$ cat config.mk
export PLATFORM = asap7
export DESIGN_NAME = uart_transmitter
export DESIGN_NICKNAME = d
export VERILOG_FILES = /design/src/rtl/uart_transmitter.sv
export SDC_FILE = /design/constraint.sdc
export NUM_CORES = 1
export LEC_CHECK = 0
export ABC_CLOCK_PERIOD_IN_PS = 970
export BUFFER_PORTS_ARGS = -buffer_cell BUFx2_ASAP7_75t_R
export CAP_MARGIN = 10
export CORE_UTILIZATION = 52
export CORNER = WC
export DETAILED_ROUTE_END_ITERATION = 8
export PLACE_DENSITY = 0.72
export SETUP_SLACK_MARGIN = 30.0
export SLEW_MARGIN = 20
export SYNTH_ARGS = -nofsm -noshare
export SYNTH_HDL_FRONTEND = slang
export SYNTH_SLANG_ARGS = --single-unit
$ cat constraint.sdc
# times in ps, capacitances in fF
create_clock -name clk -period 970 [get_ports clk]
set_input_delay 48.5 -clock clk [delete_from_list [all_inputs] [get_ports clk]]
set_output_delay 48.5 -clock clk [all_outputs]
set_load 1 [all_outputs]
$ cat src/rtl/uart_transmitter.sv
// uart_transmitter: 8-bit asynchronous serial transmitter with selectable baud rate.
//
// Frame: start (0), Tx_DATA[0]..Tx_DATA[7] LSB first, optional even parity, stop (1).
// Each bit lasts 16 ticks of an internal tick generator whose period is
// DIV = round(CLK_FREQ / (16 * baud)) clocks.
//
// Configuration macro:
//   UART_TX_PARITY_EN  defined   -> 11-bit frame with even parity bit (XOR of data)
//                      undefined -> 10-bit frame, no parity bit
//
// Ports:
//   clk          system clock, rising edge
//   reset        asynchronous active-low reset
//   Tx_DATA      byte to send, sampled only on an accepted write
//   baud_select  000=300 001=1200 010=4800 011=9600 100=19200 101=38400
//                110=57600 111=115200, latched on an accepted write
//   Tx_EN        writes accepted only while high (does not abort a running frame)
//   Tx_WR        single-cycle write strobe, honoured only in idle
//   TxD          registered serial output, idle high
//   Tx_BUSY      high from the cycle after an accepted write until the stop bit ends

module uart_transmitter #(
  parameter int unsigned CLK_FREQ = 50_000_000
) (
  input  logic       clk,
  input  logic       reset,
  input  logic [7:0] Tx_DATA,
  input  logic [2:0] baud_select,
  input  logic       Tx_EN,
  input  logic       Tx_WR,
  output logic       TxD,
  output logic       Tx_BUSY
);

  // Rounded divisor; never below 1 so the tick generator always advances.
  function automatic int unsigned calc_div(input int unsigned baud);
    int unsigned div;
    div = (CLK_FREQ + 8 * baud) / (16 * baud);
    return (div == 0) ? 1 : div;
  endfunction

  localparam int unsigned Div300    = calc_div(300);
  localparam int unsigned Div1200   = calc_div(1200);
  localparam int unsigned Div4800   = calc_div(4800);
  localparam int unsigned Div9600   = calc_div(9600);
  localparam int unsigned Div19200  = calc_div(19200);
  localparam int unsigned Div38400  = calc_div(38400);
  localparam int unsigned Div57600  = calc_div(57600);
  localparam int unsigned Div115200 = calc_div(115200);

  // The slowest rate has the largest divisor and sets the counter width.
  localparam int unsigned DivW = $clog2(Div300 + 1);

`ifdef UART_TX_PARITY_EN
  typedef enum logic [2:0] {
    StIdle   = 3'd0,
    StStart  = 3'd1,
    StData   = 3'd2,
    StParity = 3'd3,
    StStop   = 3'd4
  } state_e;
`else
  typedef enum logic [2:0] {
    StIdle  = 3'd0,
    StStart = 3'd1,
    StData  = 3'd2,
    StStop  = 3'd4
  } state_e;
`endif

  state_e            state_q, state_d;
  logic [7:0]        shift_q, shift_d;
  logic [2:0]        bit_idx_q, bit_idx_d;
  logic [3:0]        tick_cnt_q, tick_cnt_d;
  logic [DivW-1:0]   div_cnt_q, div_cnt_d;
  logic [DivW-1:0]   div_q, div_d;
  logic              txd_q, txd_d;
  logic              busy_q, busy_d;
`ifdef UART_TX_PARITY_EN
  logic              parity_q, parity_d;
`endif

  logic [DivW-1:0]   div_sel;
  logic              tick;
  logic              bit_end;
  logic              accept;

  // Divisor for the currently presented baud_select; only captured on accept.
  always_comb begin
    unique case (baud_select)
      3'd0: div_sel = DivW'(Div300);
      3'd1: div_sel = DivW'(Div1200);
      3'd2: div_sel = DivW'(Div4800);
      3'd3: div_sel = DivW'(Div9600);
      3'd4: div_sel = DivW'(Div19200);
      3'd5: div_sel = DivW'(Div38400);
      3'd6: div_sel = DivW'(Div57600);
      3'd7: div_sel = DivW'(Div115200);
    endcase
  end

  assign tick    = (div_cnt_q == (div_q - DivW'(1)));
  assign bit_end = tick && (tick_cnt_q == 4'd15);
  assign accept  = (state_q == StIdle) && Tx_WR && Tx_EN;

  always_comb begin
    state_d    = state_q;
    shift_d    = shift_q;
    bit_idx_d  = bit_idx_q;
    tick_cnt_d = tick_cnt_q;
    div_cnt_d  = div_cnt_q;
    div_d      = div_q;
    txd_d      = txd_q;
    busy_d     = busy_q;
`ifdef UART_TX_PARITY_EN
    parity_d   = parity_q;
`endif

    // Tick generator and per-bit tick counter run whenever a frame is active;
    // the 4-bit tick counter wraps to zero naturally at the end of each bit.
    if (state_q != StIdle) begin
      if (tick) begin
        div_cnt_d  = '0;
        tick_cnt_d = tick_cnt_q + 4'd1;
      end else begin
        div_cnt_d  = div_cnt_q + DivW'(1);
      end
    end

    unique case (state_q)
      StIdle: begin
        txd_d      = 1'b1;
        busy_d     = 1'b0;
        div_cnt_d  = '0;
        tick_cnt_d = '0;
        if (accept) begin
          state_d   = StStart;
          shift_d   = Tx_DATA;
          div_d     = div_sel;
          bit_idx_d = '0;
          txd_d     = 1'b0;
          busy_d    = 1'b1;
`ifdef UART_TX_PARITY_EN
          parity_d  = ^Tx_DATA;
`endif
        end
      end

      StStart: begin
        if (bit_end) begin
          state_d   = StData;
          bit_idx_d = '0;
          txd_d     = shift_q[0];
        end
      end

      StData: begin
        if (bit_end) begin
          shift_d = shift_q >> 1;
          if (bit_idx_q == 3'd7) begin
`ifdef UART_TX_PARITY_EN
            state_d = StParity;
            txd_d   = parity_q;
`else
            state_d = StStop;
            txd_d   = 1'b1;
`endif
          end else begin
            bit_idx_d = bit_idx_q + 3'd1;
            txd_d     = shift_q[1];
          end
        end
      end

`ifdef UART_TX_PARITY_EN
      StParity: begin
        if (bit_end) begin
          state_d = StStop;
          txd_d   = 1'b1;
        end
      end
`endif

      StStop: begin
        // A write arriving on this last edge is dropped: state is not yet idle.
        if (bit_end) begin
          state_d = StIdle;
          txd_d   = 1'b1;
          busy_d  = 1'b0;
        end
      end

      default: begin
        state_d = StIdle;
        txd_d   = 1'b1;
        busy_d  = 1'b0;
      end
    endcase
  end

  always_ff @(posedge clk or negedge reset) begin
    if (!reset) begin
      state_q    <= StIdle;
      shift_q    <= '0;
      bit_idx_q  <= '0;
      tick_cnt_q <= '0;
      div_cnt_q  <= '0;
      div_q      <= '0;
      txd_q      <= 1'b1;
      busy_q     <= 1'b0;
`ifdef UART_TX_PARITY_EN
      parity_q   <= 1'b0;
`endif
    end else begin
      state_q    <= state_d;
      shift_q    <= shift_d;
      bit_idx_q  <= bit_idx_d;
      tick_cnt_q <= tick_cnt_d;
      div_cnt_q  <= div_cnt_d;
      div_q      <= div_d;
      txd_q      <= txd_d;
      busy_q     <= busy_d;
`ifdef UART_TX_PARITY_EN
      parity_q   <= parity_d;
`endif
    end
  end

  assign TxD     = txd_q;
  assign Tx_BUSY = busy_q;

endmodule

After elaboration in Yosys (flattened, before gate mapping)
Memories as Yosys holds them, arrays and structs flattened. A register that Yosys moved wholly into a read port is not among the register bits.
Cells that the tools add are included.
Storage, ports and cells
  bits in registers: 48
  bits in read-only memories: 96
  word-level logic and storage cells: 72
  memories: 1
Memories
  (name not given): words 8, bits a word 12, rd ports 1, clocked after Yosys merged registers in 1, wr ports 0, RTL line 90  | unique case (baud_select)
Cells by class
  add/sub/neg operators: 4
  eq/ne operators: 12
  mux-type cells: 28
  bitwise operators: 1
  reduce and logical (&&, ||, !) cells: 18
Operators by type and width (number)
  2-to-1 mux 14 bit: 3
  2-to-1 mux 3 bit: 8
  2-to-1 mux 8 bit: 2
  one-hot mux 8 bit (2 select lines): 1
  adder 14 x 1 -> 14 bit (second input constant): 1
  == test 14 bit: 1
  subtractor 14 x 1 -> 14 bit (second input constant): 1
  2-to-1 mux 4 bit: 3
  != test 2 bit (second input constant): 6
  one-hot mux 3 bit (4 select lines): 1
  AND reduction 5 bit: 2
  one-hot mux 3 bit (3 select lines): 1
  2-to-1 mux 1 bit: 7
  == test 3 bit (second input constant): 2
  AND reduction 2 bit: 3
  AND reduction 3 bit: 2
  nonzero test 2 bit: 3
  nonzero test 3 bit: 2
  adder 4 x 1 -> 4 bit (second input constant): 1
  == test 4 bit (second input constant): 1
  one-hot mux 1 bit (4 select lines): 1
  adder 3 x 1 -> 3 bit (second input constant): 1
  == test 3 x 1 -> 1 bit (second input constant): 1
  == test 3 x 2 -> 1 bit (second input constant): 1
  6 further kinds: 8

Longest topological paths before layout
Gate-level depths: netlist of the first run.
  word-level depth: 5
  depth in mapped cells: 10

Least setup slack after synthesis of the first run
No wires, ideal clock.
  path kind: register -> register
  start point: reg div_q[0]
  end point: reg state_q[2]
  library setup time: 34.4 ps
  arrival: 546.9 ps
  data required time: 935.6 ps
  path slack: 388.8 ps
  stages on the path, launching flop included: 10
  clock period less this slack: 581.2 ps
  cells stage by stage: DFFASRHQNx1 > AND4x2 > BUFx6f > AND5x2 > OR4x1 > AND5x1 > AND5x2 > BUFx6f > AND4x1 > OA21x2
On the way
  cells in the longest elaborated chain, start to end: 5
  elaborated cells on any way between the ends: 7
Ends and longest elaborated chain
  start: declaration: RTL line 76  | logic [DivW-1:0] div_q, div_d;
  subtractor 14 x 1 -> 14 bit *: RTL line 102  | assign tick = (div_cnt_q == (div_q - DivW'(1)));
  == test 14 bit *: RTL line 102
  logical AND 1 bit *: RTL line 103  | assign bit_end = tick && (tick_cnt_q == 4'd15);
  != test 2 bit (no line)
  AND reduction 5 bit (no line) *
  end signal: assignment: RTL line 203  | state_q <= StIdle;
  end signal: assignment: RTL line 215  | state_q <= state_d;
  end: declaration: RTL line 71  | state_e state_q, state_d;
Every way passes the cells marked *; elsewhere a longest branch is shown, timed or not.
A chain may end at the register's enable or synchronous reset.

Worst setup path after layout of the first run
  start point: reg div_q[1]
  end point: reg bit_idx_q[1]
On the way
  cells in the longest elaborated chain, start to end: 5
  elaborated cells on any way between the ends: 6
Ends and longest elaborated chain
  subtractor 14 x 1 -> 14 bit *: RTL line 102
  == test 14 bit *: RTL line 102
  logical AND 1 bit *: RTL line 103
  != test 2 bit (no line)
  AND reduction 5 bit (no line) *
  end signal: assignment: RTL line 217  | bit_idx_q <= bit_idx_d;
  end: declaration: RTL line 73  | logic [2:0] bit_idx_q, bit_idx_d;
Marked as above.

==> flow_metrics.py, run 1 <==
metrics = {
    "synth": {
        "ys_async_sr_fraction_pct": 100,
        "yosysUniqueCellTypes": 36,
        "yosysTopAreaCell": "DFFASRHQNx1",
        "synth_area_um2": 43.5,
        "yosys.cell_count.top_type": "DFFASRHQNx1",
        "avgSynthCellArea_um2": 0.143,
        "ys_seq_area_share_pct": 40.1,
        "yosys_most_used_dff": "DFFASRHQNx1",
        "synth-seq-cells": 46,
        "synth_warnings": 4,
        "synthCells": 304,
        "synthTopCellsByArea": "DFFASRHQNx1, AND3x1, AOI21x1",
        "ys_top_cells_by_count": "DFFASRHQNx1, AND3x1, INVx1",
        "yosysTopAreaCellShare_pct": 40.1,
    },
    "timing": {
        "rsz0062_at_grt": "false",
        "drv_slew": 0,
        "hold_viol": 0,
        "finalSetupViolations": 0,
        "fin_crit_ps": 634,
        "relSlewSlack_pct": 41.1,
        "hold_slack_ps": 18.7,
        "worst_pin_slew_ps": 189,
        "setup_tns_ps": 0,
        "fmax_mhz": 1580,
        "fin_crit_sh_pct": 65.3,
        "fin_skew_ps": 10.6,
    },
    "route": {
        "vias": 2945,
        "drtIter0Drc": 35,
        "routed_wl_um": 718,
        "ant_nets": 0,
        "avgRoutedWirePerCell_um": 1.66,
        "firstDrtPassIters": 3,
        "drc_errors": 0,
        "via_per_inst": 6.82,
    },
    "clock_network": {
        "cts_hold_buf": 5,
        "cts.sinks": 46,
        "numCtsBuffers": 5,
        "post_cts.repair.setup_buffers": 0,
        "cts_buffer_depth": 2,
        "cts_tree": "done",
        "htreeDepth": 2,
        "path_clk_slew_ps": 65,
        "cts-root-buf": "BUFx2",
        "cts_resized": 0,
        "insertion_delay_ps": 86,
    },
    "placed_design": {
        "post-dp-hpwl_um": 546,
        "gp_congestion": 0.542,
        "placed_area_um2": 47.5,
        "portBuffers": 16,
    },
    "worst_hold_path": {
        "min_path_type": "primary input to flip-flop",
    },
    "grt": {
        "grt_overflow": 0,
        "grt_first_pass_wirelength_um": 1210,
        "grt_pass1_vias": 2701,
        "grt_start_max_net_pins": 26,
        "grt_use_total_pct": 7.43,
    },
    "floorplan": {
        "die_h_um": 11.1,
        "start_util_pct": 53.8,
        "core_um2": 80.8,
        "io_pins": 17,
        "die_w_um": 11.1,
        "die-area_um2": 124,
        "num_rows": 33,
    },
    "worst_setup_path": {
        "crit_fanout": 12,
        "crit_end": "bit_idx_q[1]",
        "r2r_cells": 7,
        "endpoint_kind": "flip-flop",
        "cp_data_required_time_ps": 1030,
        "rrSetupSlack_ps": 336,
        "crit_path_start_kind": "flip-flop",
        "crit_start": "div_q[1]",
        "reg2reg_to": "bit_idx_q[1]",
        "crit_arrival_ps": 694,
        "r2r_start": "div_q[1]",
        "crit_type": "flip-flop to flip-flop",
    },
    "job": {
        "max_cap_violations": 0,
    },
    "pwr": {
        "p_int_uw": 42.1,
        "p_seq_share_pct": 50.4,
        "p_leak_nw": 541,
        "clock_power_share_pct": 40.7,
        "p_comb_share_pct": 8.9,
        "ir_drop_uv": 494,
        "switching_power_uw": 17.4,
        "switching_share_pct": 29.0,
        "powerDensity_nw_per_um2": 1230,
    },
    "cells_and_area": {
        "antennaDiodeCount": 0,
        "final_area_um2": 48.7,
        "area_growth_pct": 12.0,
        "final_util_pct": 60.3,
        "fillCellCount": 424,
        "nets": 380,
        "final_layout_size_suffix_gt1_share_pct": 27.6,
    },
    "outcome": {
        "status": "complete, no violations",
    },
}
==> critical path, cell delays in order (launching register included) <==
cell and delay [ps]:
DFFASRHQNx1 136, AND4x2 102, AND5x1 71, OR4x1 31
AND5x1 73, AND5x2 98, OA21x2 56, AO32x1 38
==> layout by cell type, fill, tap and decap left out, drive strengths merged, types with 2 or more instances in the layout <==
| cell type | count |
|---|---|
| AND5 | 7 |
| OA22 | 2 |
| OR3 | 16 |
| AOI211 | 6 |
| BUF | 30 |
| XOR2 | 12 |
| AO21 | 21 |
| INV | 29 |
| OA21 | 6 |
| NAND2 | 15 |
| XNOR2 | 11 |
| AND3 | 31 |
| NOR2 | 11 |
| AOI21 | 17 |
| NOR3 | 2 |
| DFFASRHQN | 46 |
| AND2 | 17 |
| OR2 | 7 |
| TIEHI | 46 |
| AND4 | 11 |
| AO32 | 4 |
| OA211 | 5 |
| OAI21 | 7 |
| OR4 | 2 |
==> registers in the layout, indices dropped and copies added, names as in the netlist <==
register / flops
div_cnt_q: 14
div_q: 12
shift_q: 8
tick_cnt_q: 4
bit_idx_q: 3
state_q: 3
TxD: 1
Tx_BUSY: 1
==> cell families (layout without fill, tap and decap cells) <==
group / count (synthesis) / after routing / share of synthesized area [%]
buffers and inverters: 42 / 59 / 5.53
DFF: 46 / 46 / 40.1
AOI/OAI and AO/OA: 71 / 71 / 18.7
and+or+nand+nor: 121 / 121 / 27.1
other: 1 / 46 / 0.101
xor gates and xnor gates: 23 / 23 / 8.48
==> routing by layer <==
| metal | up-vias | global-route usage (%) | routed length, µm |
|---|---|---|---|
| M3 | 127 | 14.2 | 344 |
| M6 | 0 | 0 | 0 |
| M7 | - | 0 | 0 |
| M5 | 0 | 1.93 | 18 |
| M4 | 17 | 1.83 | 47 |
| M2 | 1662 | 18.4 | 309 |
| M1 | 1139 | - | - |
==> cell type report <==
cell class,count,area [µm²],share of cell area (%)
multi-input combinational,215,23.6,48.5
sequential,46,17.4,35.8
tie,46,2.01,4.13
tap,66,1.92,3.95
timing repair buffer,23,1.68,3.44
inverter,28,1.22,2.51
clock buffer,7,0.714,1.47
clock inverter,1,0.102,0.210
==> stage by stage <==
step	std cells	worst slack (ps)	total power [mW]
finish	432	336	0.0601
global route	432	323	0.0620
CTS	431	339	0.0603
detailed placement	418	350	0.0364
global placement	418	363	0.0363
floorplan	349	389	0.0346
==> how the worst min path moves through the flow <==
stage,from,slack [ps],endpoint,depth (start not counted)
4_1_cts,reset,1,div_q[1],2
3_5_place_dp,shift_q[5],84,shift_q[5],1
2_1_floorplan,reset,6,TxD,0
6_report,baud_select[0],19,div_q[8],3
3_3_place_gp,shift_q[6],84,shift_q[6],1
5_1_grt,baud_select[0],14,div_q[6],3
==> power by group through the flow <==
stage | logic [mW] | registers (mW) | clock network [mW]
finish | 0.00536 | 0.0303 | 0.0245
global route | 0.00573 | 0.0303 | 0.0260
CTS | 0.00529 | 0.0303 | 0.0248
detailed placement | 0.00508 | 0.0313 | 0
global placement | 0.00504 | 0.0313 | 0
floorplan | 0.00327 | 0.0313 | 0
No activity file was read; power rests on OpenSTA's default activity.
==> run 2: changes to the inputs <==
Settings changed: ABC_AREA from default to 1, ABC_CLOCK_PERIOD_IN_PS 970 to 590.
Clock period 970 ps to 590 ps, I/O delays scaled along.
==> run 2 against run 1 <==
Against the previous run: highest routed layer unchanged; largest power group is now combinational cells; combinational power rose to 58 times the previous value; synthesized area rose by 18%; cell count rose by 34%; power rose to 7.5 times the previous value; critical endpoint is now shift_q[0]; maximum frequency rose by 11%; non-clock buffer count rose by 52; wire length rose by 28%.
==> flow_metrics.py, run 2 <==
metrics = {
    "outcome": {
        "status": "complete, no violations",
    },
    "floorplan": {
        "die_w_um": 11.9,
        "io_pins": 17,
        "core_um2": 96.1,
        "num_rows": 36,
        "die_h_um": 11.9,
        "start_util_pct": 53.4,
        "die-area_um2": 142,
    },
    "placed_design": {
        "portBuffers": 16,
        "place_ws_ps": -6.35,
        "placedCellCount": 538,
        "post-dp-hpwl_um": 703,
        "gp_congestion": 0.572,
    },
    "timing": {
        "relSlewSlack_pct": 45.8,
        "worst_pin_slew_ps": 174,
        "fin_crit_sh_pct": 97.1,
        "drv_slew": 0,
        "fin_ws_ps": 17.1,
        "fin_skew_ps": 10.2,
        "fin_crit_ps": 573,
        "finalSetupViolations": 0,
        "fmax_mhz": 1750,
        "hold_viol": 0,
        "rsz0062_at_grt": "true",
    },
    "worst_setup_path": {
        "r2r_cells": 14,
        "crit_path_start_kind": "flip-flop",
        "slowest_delay_ps": 122,
        "crit_cells": 14,
        "path_common_cell": "NAND2x1",
        "worstPathCellList": "NAND2x2, NOR2x2, BUFx3, AND3x1, OAI21x1, NAND2x1, NOR2x1, NAND2x1, NOR2x2, NAND3x2, AOI21x1, BUFx2, NAND3x2, NAND2x1",
        "crit_start": "div_q[0]",
        "endpoint_kind": "flip-flop",
        "r2r_start": "div_q[0]",
        "cp_data_required_time_ps": 646,
        "crit_arrival_ps": 629,
        "crit_family": "simple AND/OR/NAND/NOR gates",
        "crit_type": "flip-flop to flip-flop",
        "path_buf_inv": 2,
        "crit_fanout": 6,
        "crit_path_top_delay_cell": "DFFASRHQNx1",
    },
    "grt": {
        "grt_overflow": 0,
        "grt_use_total_pct": 8.36,
        "grt_start_max_net_pins": 25,
        "grt_first_pass_wirelength_um": 1530,
        "grt_pass1_vias": 3417,
    },
    "clock_network": {
        "insertion_delay_ps": 85,
        "htreeDepth": 2,
        "cts_tree": "done",
        "cts_buffer_depth": 2,
        "cts-root-buf": "BUFx2",
        "cts.sinks": 46,
        "numCtsBuffers": 5,
        "path_clk_slew_ps": 68,
    },
    "synth": {
        "avgSynthCellArea_um2": 0.130,
        "yosysUniqueCellTypes": 28,
        "synthAdderAreaFrac_pct": 0,
        "synth-seq-cells": 46,
        "ys_async_sr_fraction_pct": 100,
        "yosys.area_share.simple_pct": 36.4,
        "synth_compound_area_share_pct": 17.2,
        "synthTopCellsByArea": "DFFASRHQNx1, NAND2x1, OAI21x1",
        "yosysTopAreaCellShare_pct": 34.0,
        "synth_area_um2": 51.3,
        "yosys.cell_count.top_type": "INVx1",
        "yosysTopAreaCell": "DFFASRHQNx1",
        "ys_top_cells_by_count": "INVx1, DFFASRHQNx1, NAND2x1",
        "yosys_most_used_dff": "DFFASRHQNx1",
        "synth-xor-area-share_pct": 3.49,
        "synth_warnings": 4,
        "synthCells": 395,
        "ys_seq_area_share_pct": 34.0,
        "synth_comb_area_leader": "simple AND/OR/NAND/NOR gates",
    },
    "cells_and_area": {
        "ff_latch_area_um2": 17.4,
        "largest_reg_flops": 14,
        "regMostFlops": "div_cnt_q",
        "nets": 521,
        "final_cell_mix": "INVx1, BUFx2, DFFASRHQNx1, TIEHIx1, NAND2x1",
        "top_regs": "div_cnt_q: 14 flops, div_q: 12 flops, shift_q: 8 flops",
        "fillCellCount": 503,
        "antennaDiodeCount": 0,
        "multiInputGateArea_um2": 29.8,
        "area_growth_pct": 19.3,
        "final_cells": 579,
        "final_layout_size_suffix_gt1_share_pct": 26.6,
    },
    "pwr": {
        "fin_total_pwr_uw": 454,
        "p_leak_nw": 581,
        "ir_drop_uv": 2530,
        "powerDensity_nw_per_um2": 7410,
    },
    "route": {
        "firstDrtPassIters": 2,
        "routed_wl_um": 921,
        "avgRoutedWirePerCell_um": 1.59,
        "drc_errors": 0,
        "drtIter0Drc": 87,
        "vias": 3611,
        "via_per_inst": 6.24,
        "ant_nets": 0,
    },
    "worst_hold_path": {
        "min-delay-start": "Tx_EN",
        "whs_path_depth": 4,
        "min_path_type": "primary input to flip-flop",
    },
    "job": {
        "max_cap_violations": 0,
    },
}
[run 2: stage by stage]
stage / instance area (µm²) / TNS, ps / hold WS [ps] / util, %
after floorplan: 53.3 / 0 / -13.3 / -
after global placement: 56.9 / 0 / 64.7 / 59.3
after detailed placement: 56.9 / -40.4 / 65.4 / 59.3
after CTS: 60.4 / 0 / 0.816 / 62.8
after global routing: 61.3 / -52.0 / 0.164 / 63.8
final: 61.3 / 0 / 1.72 / 63.8
[run 2: path summary, 6_finish.rpt]
kind                                    to  slack (ps)
worst max register to register  shift_q[0]          17
worst max-delay path            shift_q[0]          17
worst min register to register  shift_q[7]          86
min in group asynchronous              TxD           8
worst min-delay path            shift_q[7]           2
max in group asynchronous         div_q[7]         479
[run 2: area by class of cell]
| class | count | share of cell area (%) |
|---|---|---|
| tie cells | 46 | 3.28 |
| flip-flops and latches | 46 | 28.5 |
| clock inverters | 1 | 0.167 |
| well taps | 72 | 3.43 |
| repair buffers | 75 | 10.1 |
| inverters | 67 | 4.88 |
| multi-input cells | 265 | 48.6 |
| clock buffers | 7 | 1.05 |
[run 2: power breakdown]
part           total (mW)  internal, mW  switching [mW]
clock              0.0382        0.0147          0.0235
combinational       0.310         0.131           0.178
sequential          0.106        0.0876          0.0182
total               0.454         0.233           0.220
[run 2: logic make-up (layout without fill, tap and decap cells)]
group,Yosys count,after routing
AND/OR/NAND/NOR,173,173
buffers and inverters,83,150
AO/OA/AOI/OAI,81,81
flip-flops,46,46
XOR/XNOR,11,11
other,1,46
[run 2: layer usage]
metal / routed length [µm] / track usage [%]
M2: 367 / 20.1
M3: 471 / 17.1
M4: 62 / 1.58
M5: 19 / 1.91
M6: 0 / 0
M7: 0 / 0
[run 2: timing repair]
item	in CTS	in global routing
hold buffers	11	1
setup buffers	15	5
pin swaps	20	17
hold endpoints to repair	29	1
gates resized for setup	22	10
cloned	1	1
endpoints found under the setup margin	28	28
[run 2: worst min-delay path, stage by stage]
cell and delay [ps]:
BUFx2 23, NAND2x1 25, OR4x1 33, OAI21x1 11
==> run 3: changes to the inputs <==
Settings changed: BUFFER_PORTS_ARGS -buffer_cell BUFx2_ASAP7_75t_R to -buffer_cell BUFx4_ASAP7_75t_R.
==> run 3 against run 2 <==
Against the previous run: sequential power is essentially flat; die area did not move; clock skew up 1.7 ps; worst hold slack better by 7.6 ps; global-route usage is 0.29 points lower; non-clock buffer count shrank 3; core utilization rose by 0.061 points; highest routed layer unchanged; wire length fell by 3.3%; sequential cell count unchanged; worst setup slack worse by 15 ps; sequential share of layout area hardly changed; clock-buffer cell count up 1.
==> flow_metrics.py, run 3 (synthesis gave the netlist of run 2 again) <==
metrics = {
    "worst_hold_path": {
        "min_path_type": "primary input to async pin",
    },
    "pwr": {
        "fin_total_pwr_uw": 452,
        "p_leak_nw": 590,
        "powerDensity_nw_per_um2": 7370,
        "ir_drop_uv": 2410,
    },
    "clock_network": {
        "numCtsBuffers": 5,
        "cts_tree": "done",
        "insertion_delay_ps": 86,
        "htreeDepth": 2,
        "cts-root-buf": "BUFx2",
        "cts.sinks": 46,
        "path_clk_slew_ps": 66,
        "cts_buffer_depth": 2,
    },
    "grt": {
        "grt_start_max_net_pins": 46,
        "grt_overflow": 0,
        "grt_use_total_pct": 8.07,
        "grt_pass1_vias": 3366,
        "grt_first_pass_wirelength_um": 1480,
    },
    "route": {
        "routed_wl_um": 891,
        "vias": 3605,
        "drc_errors": 0,
        "drtIter0Drc": 54,
        "ant_nets": 0,
        "via_per_inst": 6.26,
        "firstDrtPassIters": 4,
        "avgRoutedWirePerCell_um": 1.55,
    },
    "worst_setup_path": {
        "crit_start": "div_q[2]",
        "cp_data_required_time_ps": 644,
        "crit_fanout": 4,
        "crit_path_start_kind": "flip-flop",
        "slowest_delay_ps": 123,
        "crit_type": "flip-flop to flip-flop",
        "r2r_start": "div_q[2]",
        "r2r_cells": 15,
        "endpoint_kind": "flip-flop",
        "crit_path_top_delay_cell": "DFFASRHQNx1",
        "rrSetupSlack_ps": 2,
        "path_common_cell": "NAND2x1",
        "crit_arrival_ps": 641,
        "worstPathCellList": "BUFx3, BUFx6f, AOI21x1, INVx1, NAND3x1, NAND2x1, NAND3x1, NOR2x1, NAND2x1, NOR2x2, NAND3x2, BUFx6f, NAND2x2, AO21x1, NAND2x1",
        "reg2reg_to": "Tx_BUSY",
    },
    "floorplan": {
        "start_util_pct": 53.4,
        "core_um2": 96.1,
        "die-area_um2": 142,
        "io_pins": 17,
        "die_w_um": 11.9,
        "die_h_um": 11.9,
        "num_rows": 36,
    },
    "placed_design": {
        "placedCellCount": 536,
        "post-dp-hpwl_um": 696,
        "portBuffers": 16,
        "gp_congestion": 0.564,
    },
    "cells_and_area": {
        "final_layout_size_suffix_gt1_share_pct": 25.2,
        "nets": 518,
        "final_cell_mix": "INVx1, DFFASRHQNx1, TIEHIx1",
        "regMostFlops": "div_cnt_q",
        "area_growth_pct": 19.5,
        "final_cells": 576,
        "final_util_pct": 63.8,
        "largest_reg_flops": 14,
        "final_common_cell": "INVx1",
        "top_regs": "div_cnt_q: 14 flops, div_q: 12 flops, shift_q: 8 flops",
        "antennaDiodeCount": 0,
    },
    "timing": {
        "hold_viol": 0,
        "finalSetupViolations": 0,
        "relSlewSlack_pct": 47.1,
        "fin_crit_sh_pct": 99.6,
        "worst_pin_slew_ps": 169,
        "fmax_mhz": 1700,
        "setup_tns_ps": 0,
        "fin_crit_ps": 588,
        "drv_slew": 0,
        "rsz0062_at_grt": "true",
        "fin_skew_ps": 11.9,
        "hold_slack_ps": 9.31,
    },
    "outcome": {
        "status": "complete, no violations",
    },
    "job": {
        "max_cap_violations": 0,
    },
}
-- run 3: cell count changes in the layout (fill, tap and decap cells not counted), moves of 2 or more --
cell,previous run,this run
BUFx2,64,44
BUFx4,0,16
NAND3x2,11,9
NAND3x1,9,11
INVx1,64,66
BUFx8,0,3
-- run 3: cell type report --
type | count | area (µm²)
fillers | 533 | 34.7
multi-input cells | 265 | 29.4
flip-flops and latches | 46 | 17.4
repair buffers | 72 | 6.52
inverters | 67 | 2.95
well taps | 72 | 2.10
tie cells | 46 | 2.01
clock buffers | 8 | 0.889
-- run 3: worst max path at each step --
stage | to | slack, ps | cells past startpoint
5_1_grt | Tx_BUSY | -13 | 14
6_report | Tx_BUSY | 2 | 15
2_1_floorplan | state_q[1] | 22 | 12
3_5_place_dp | state_q[1] | -3 | 15
3_3_place_gp | state_q[1] | 11 | 15
4_1_cts | bit_idx_q[0] | 11 | 15
-- run 3: where the power goes --
group / leakage, nW / internal (mW) / switching (mW)
clock: 14.6 / 0.0202 / 0.0226
combinational: 480 / 0.130 / 0.173
sequential: 94.7 / 0.0876 / 0.0183
-- run 3: critical path, delay by kind of cell, from the launching register on --
kind | cells | cell delay [ps]
compound gates | 2 | 58
simple gates | 9 | 247
buf+inv | 4 | 126
flops | 1 | 123
-- run 3: per-stage QoR --
step                      cell area (µm²)  setup slack, ps
final                                61.3             2.45
after global routing                 61.3            -12.7
after CTS                            59.7             10.8
after detailed placement             57.3            -3.10
after global placement               57.3             11.0
after floorplan                      53.3             21.7
-- run 3: timing repair --
action,in CTS,in global routing
setup endpoints to repair,27,30
gates cloned,0,1
hold buffers,9,0
setup buffers,5,17
hold endpoints to repair,52,0
pin swaps,4,18
-- run 3: layer usage --
| layer | wire length [µm] | GRT usage [%] | vias to the layer above |
|---|---|---|---|
| M1 | - | - | 1427 |
| M2 | 344 | 18.9 | 1997 |
| M3 | 458 | 16.7 | 162 |
| M4 | 65 | 1.50 | 19 |
| M5 | 21 | 2.17 | 0 |
| M6 | 0 | 0 | 0 |
| M7 | 0 | 0 | - |
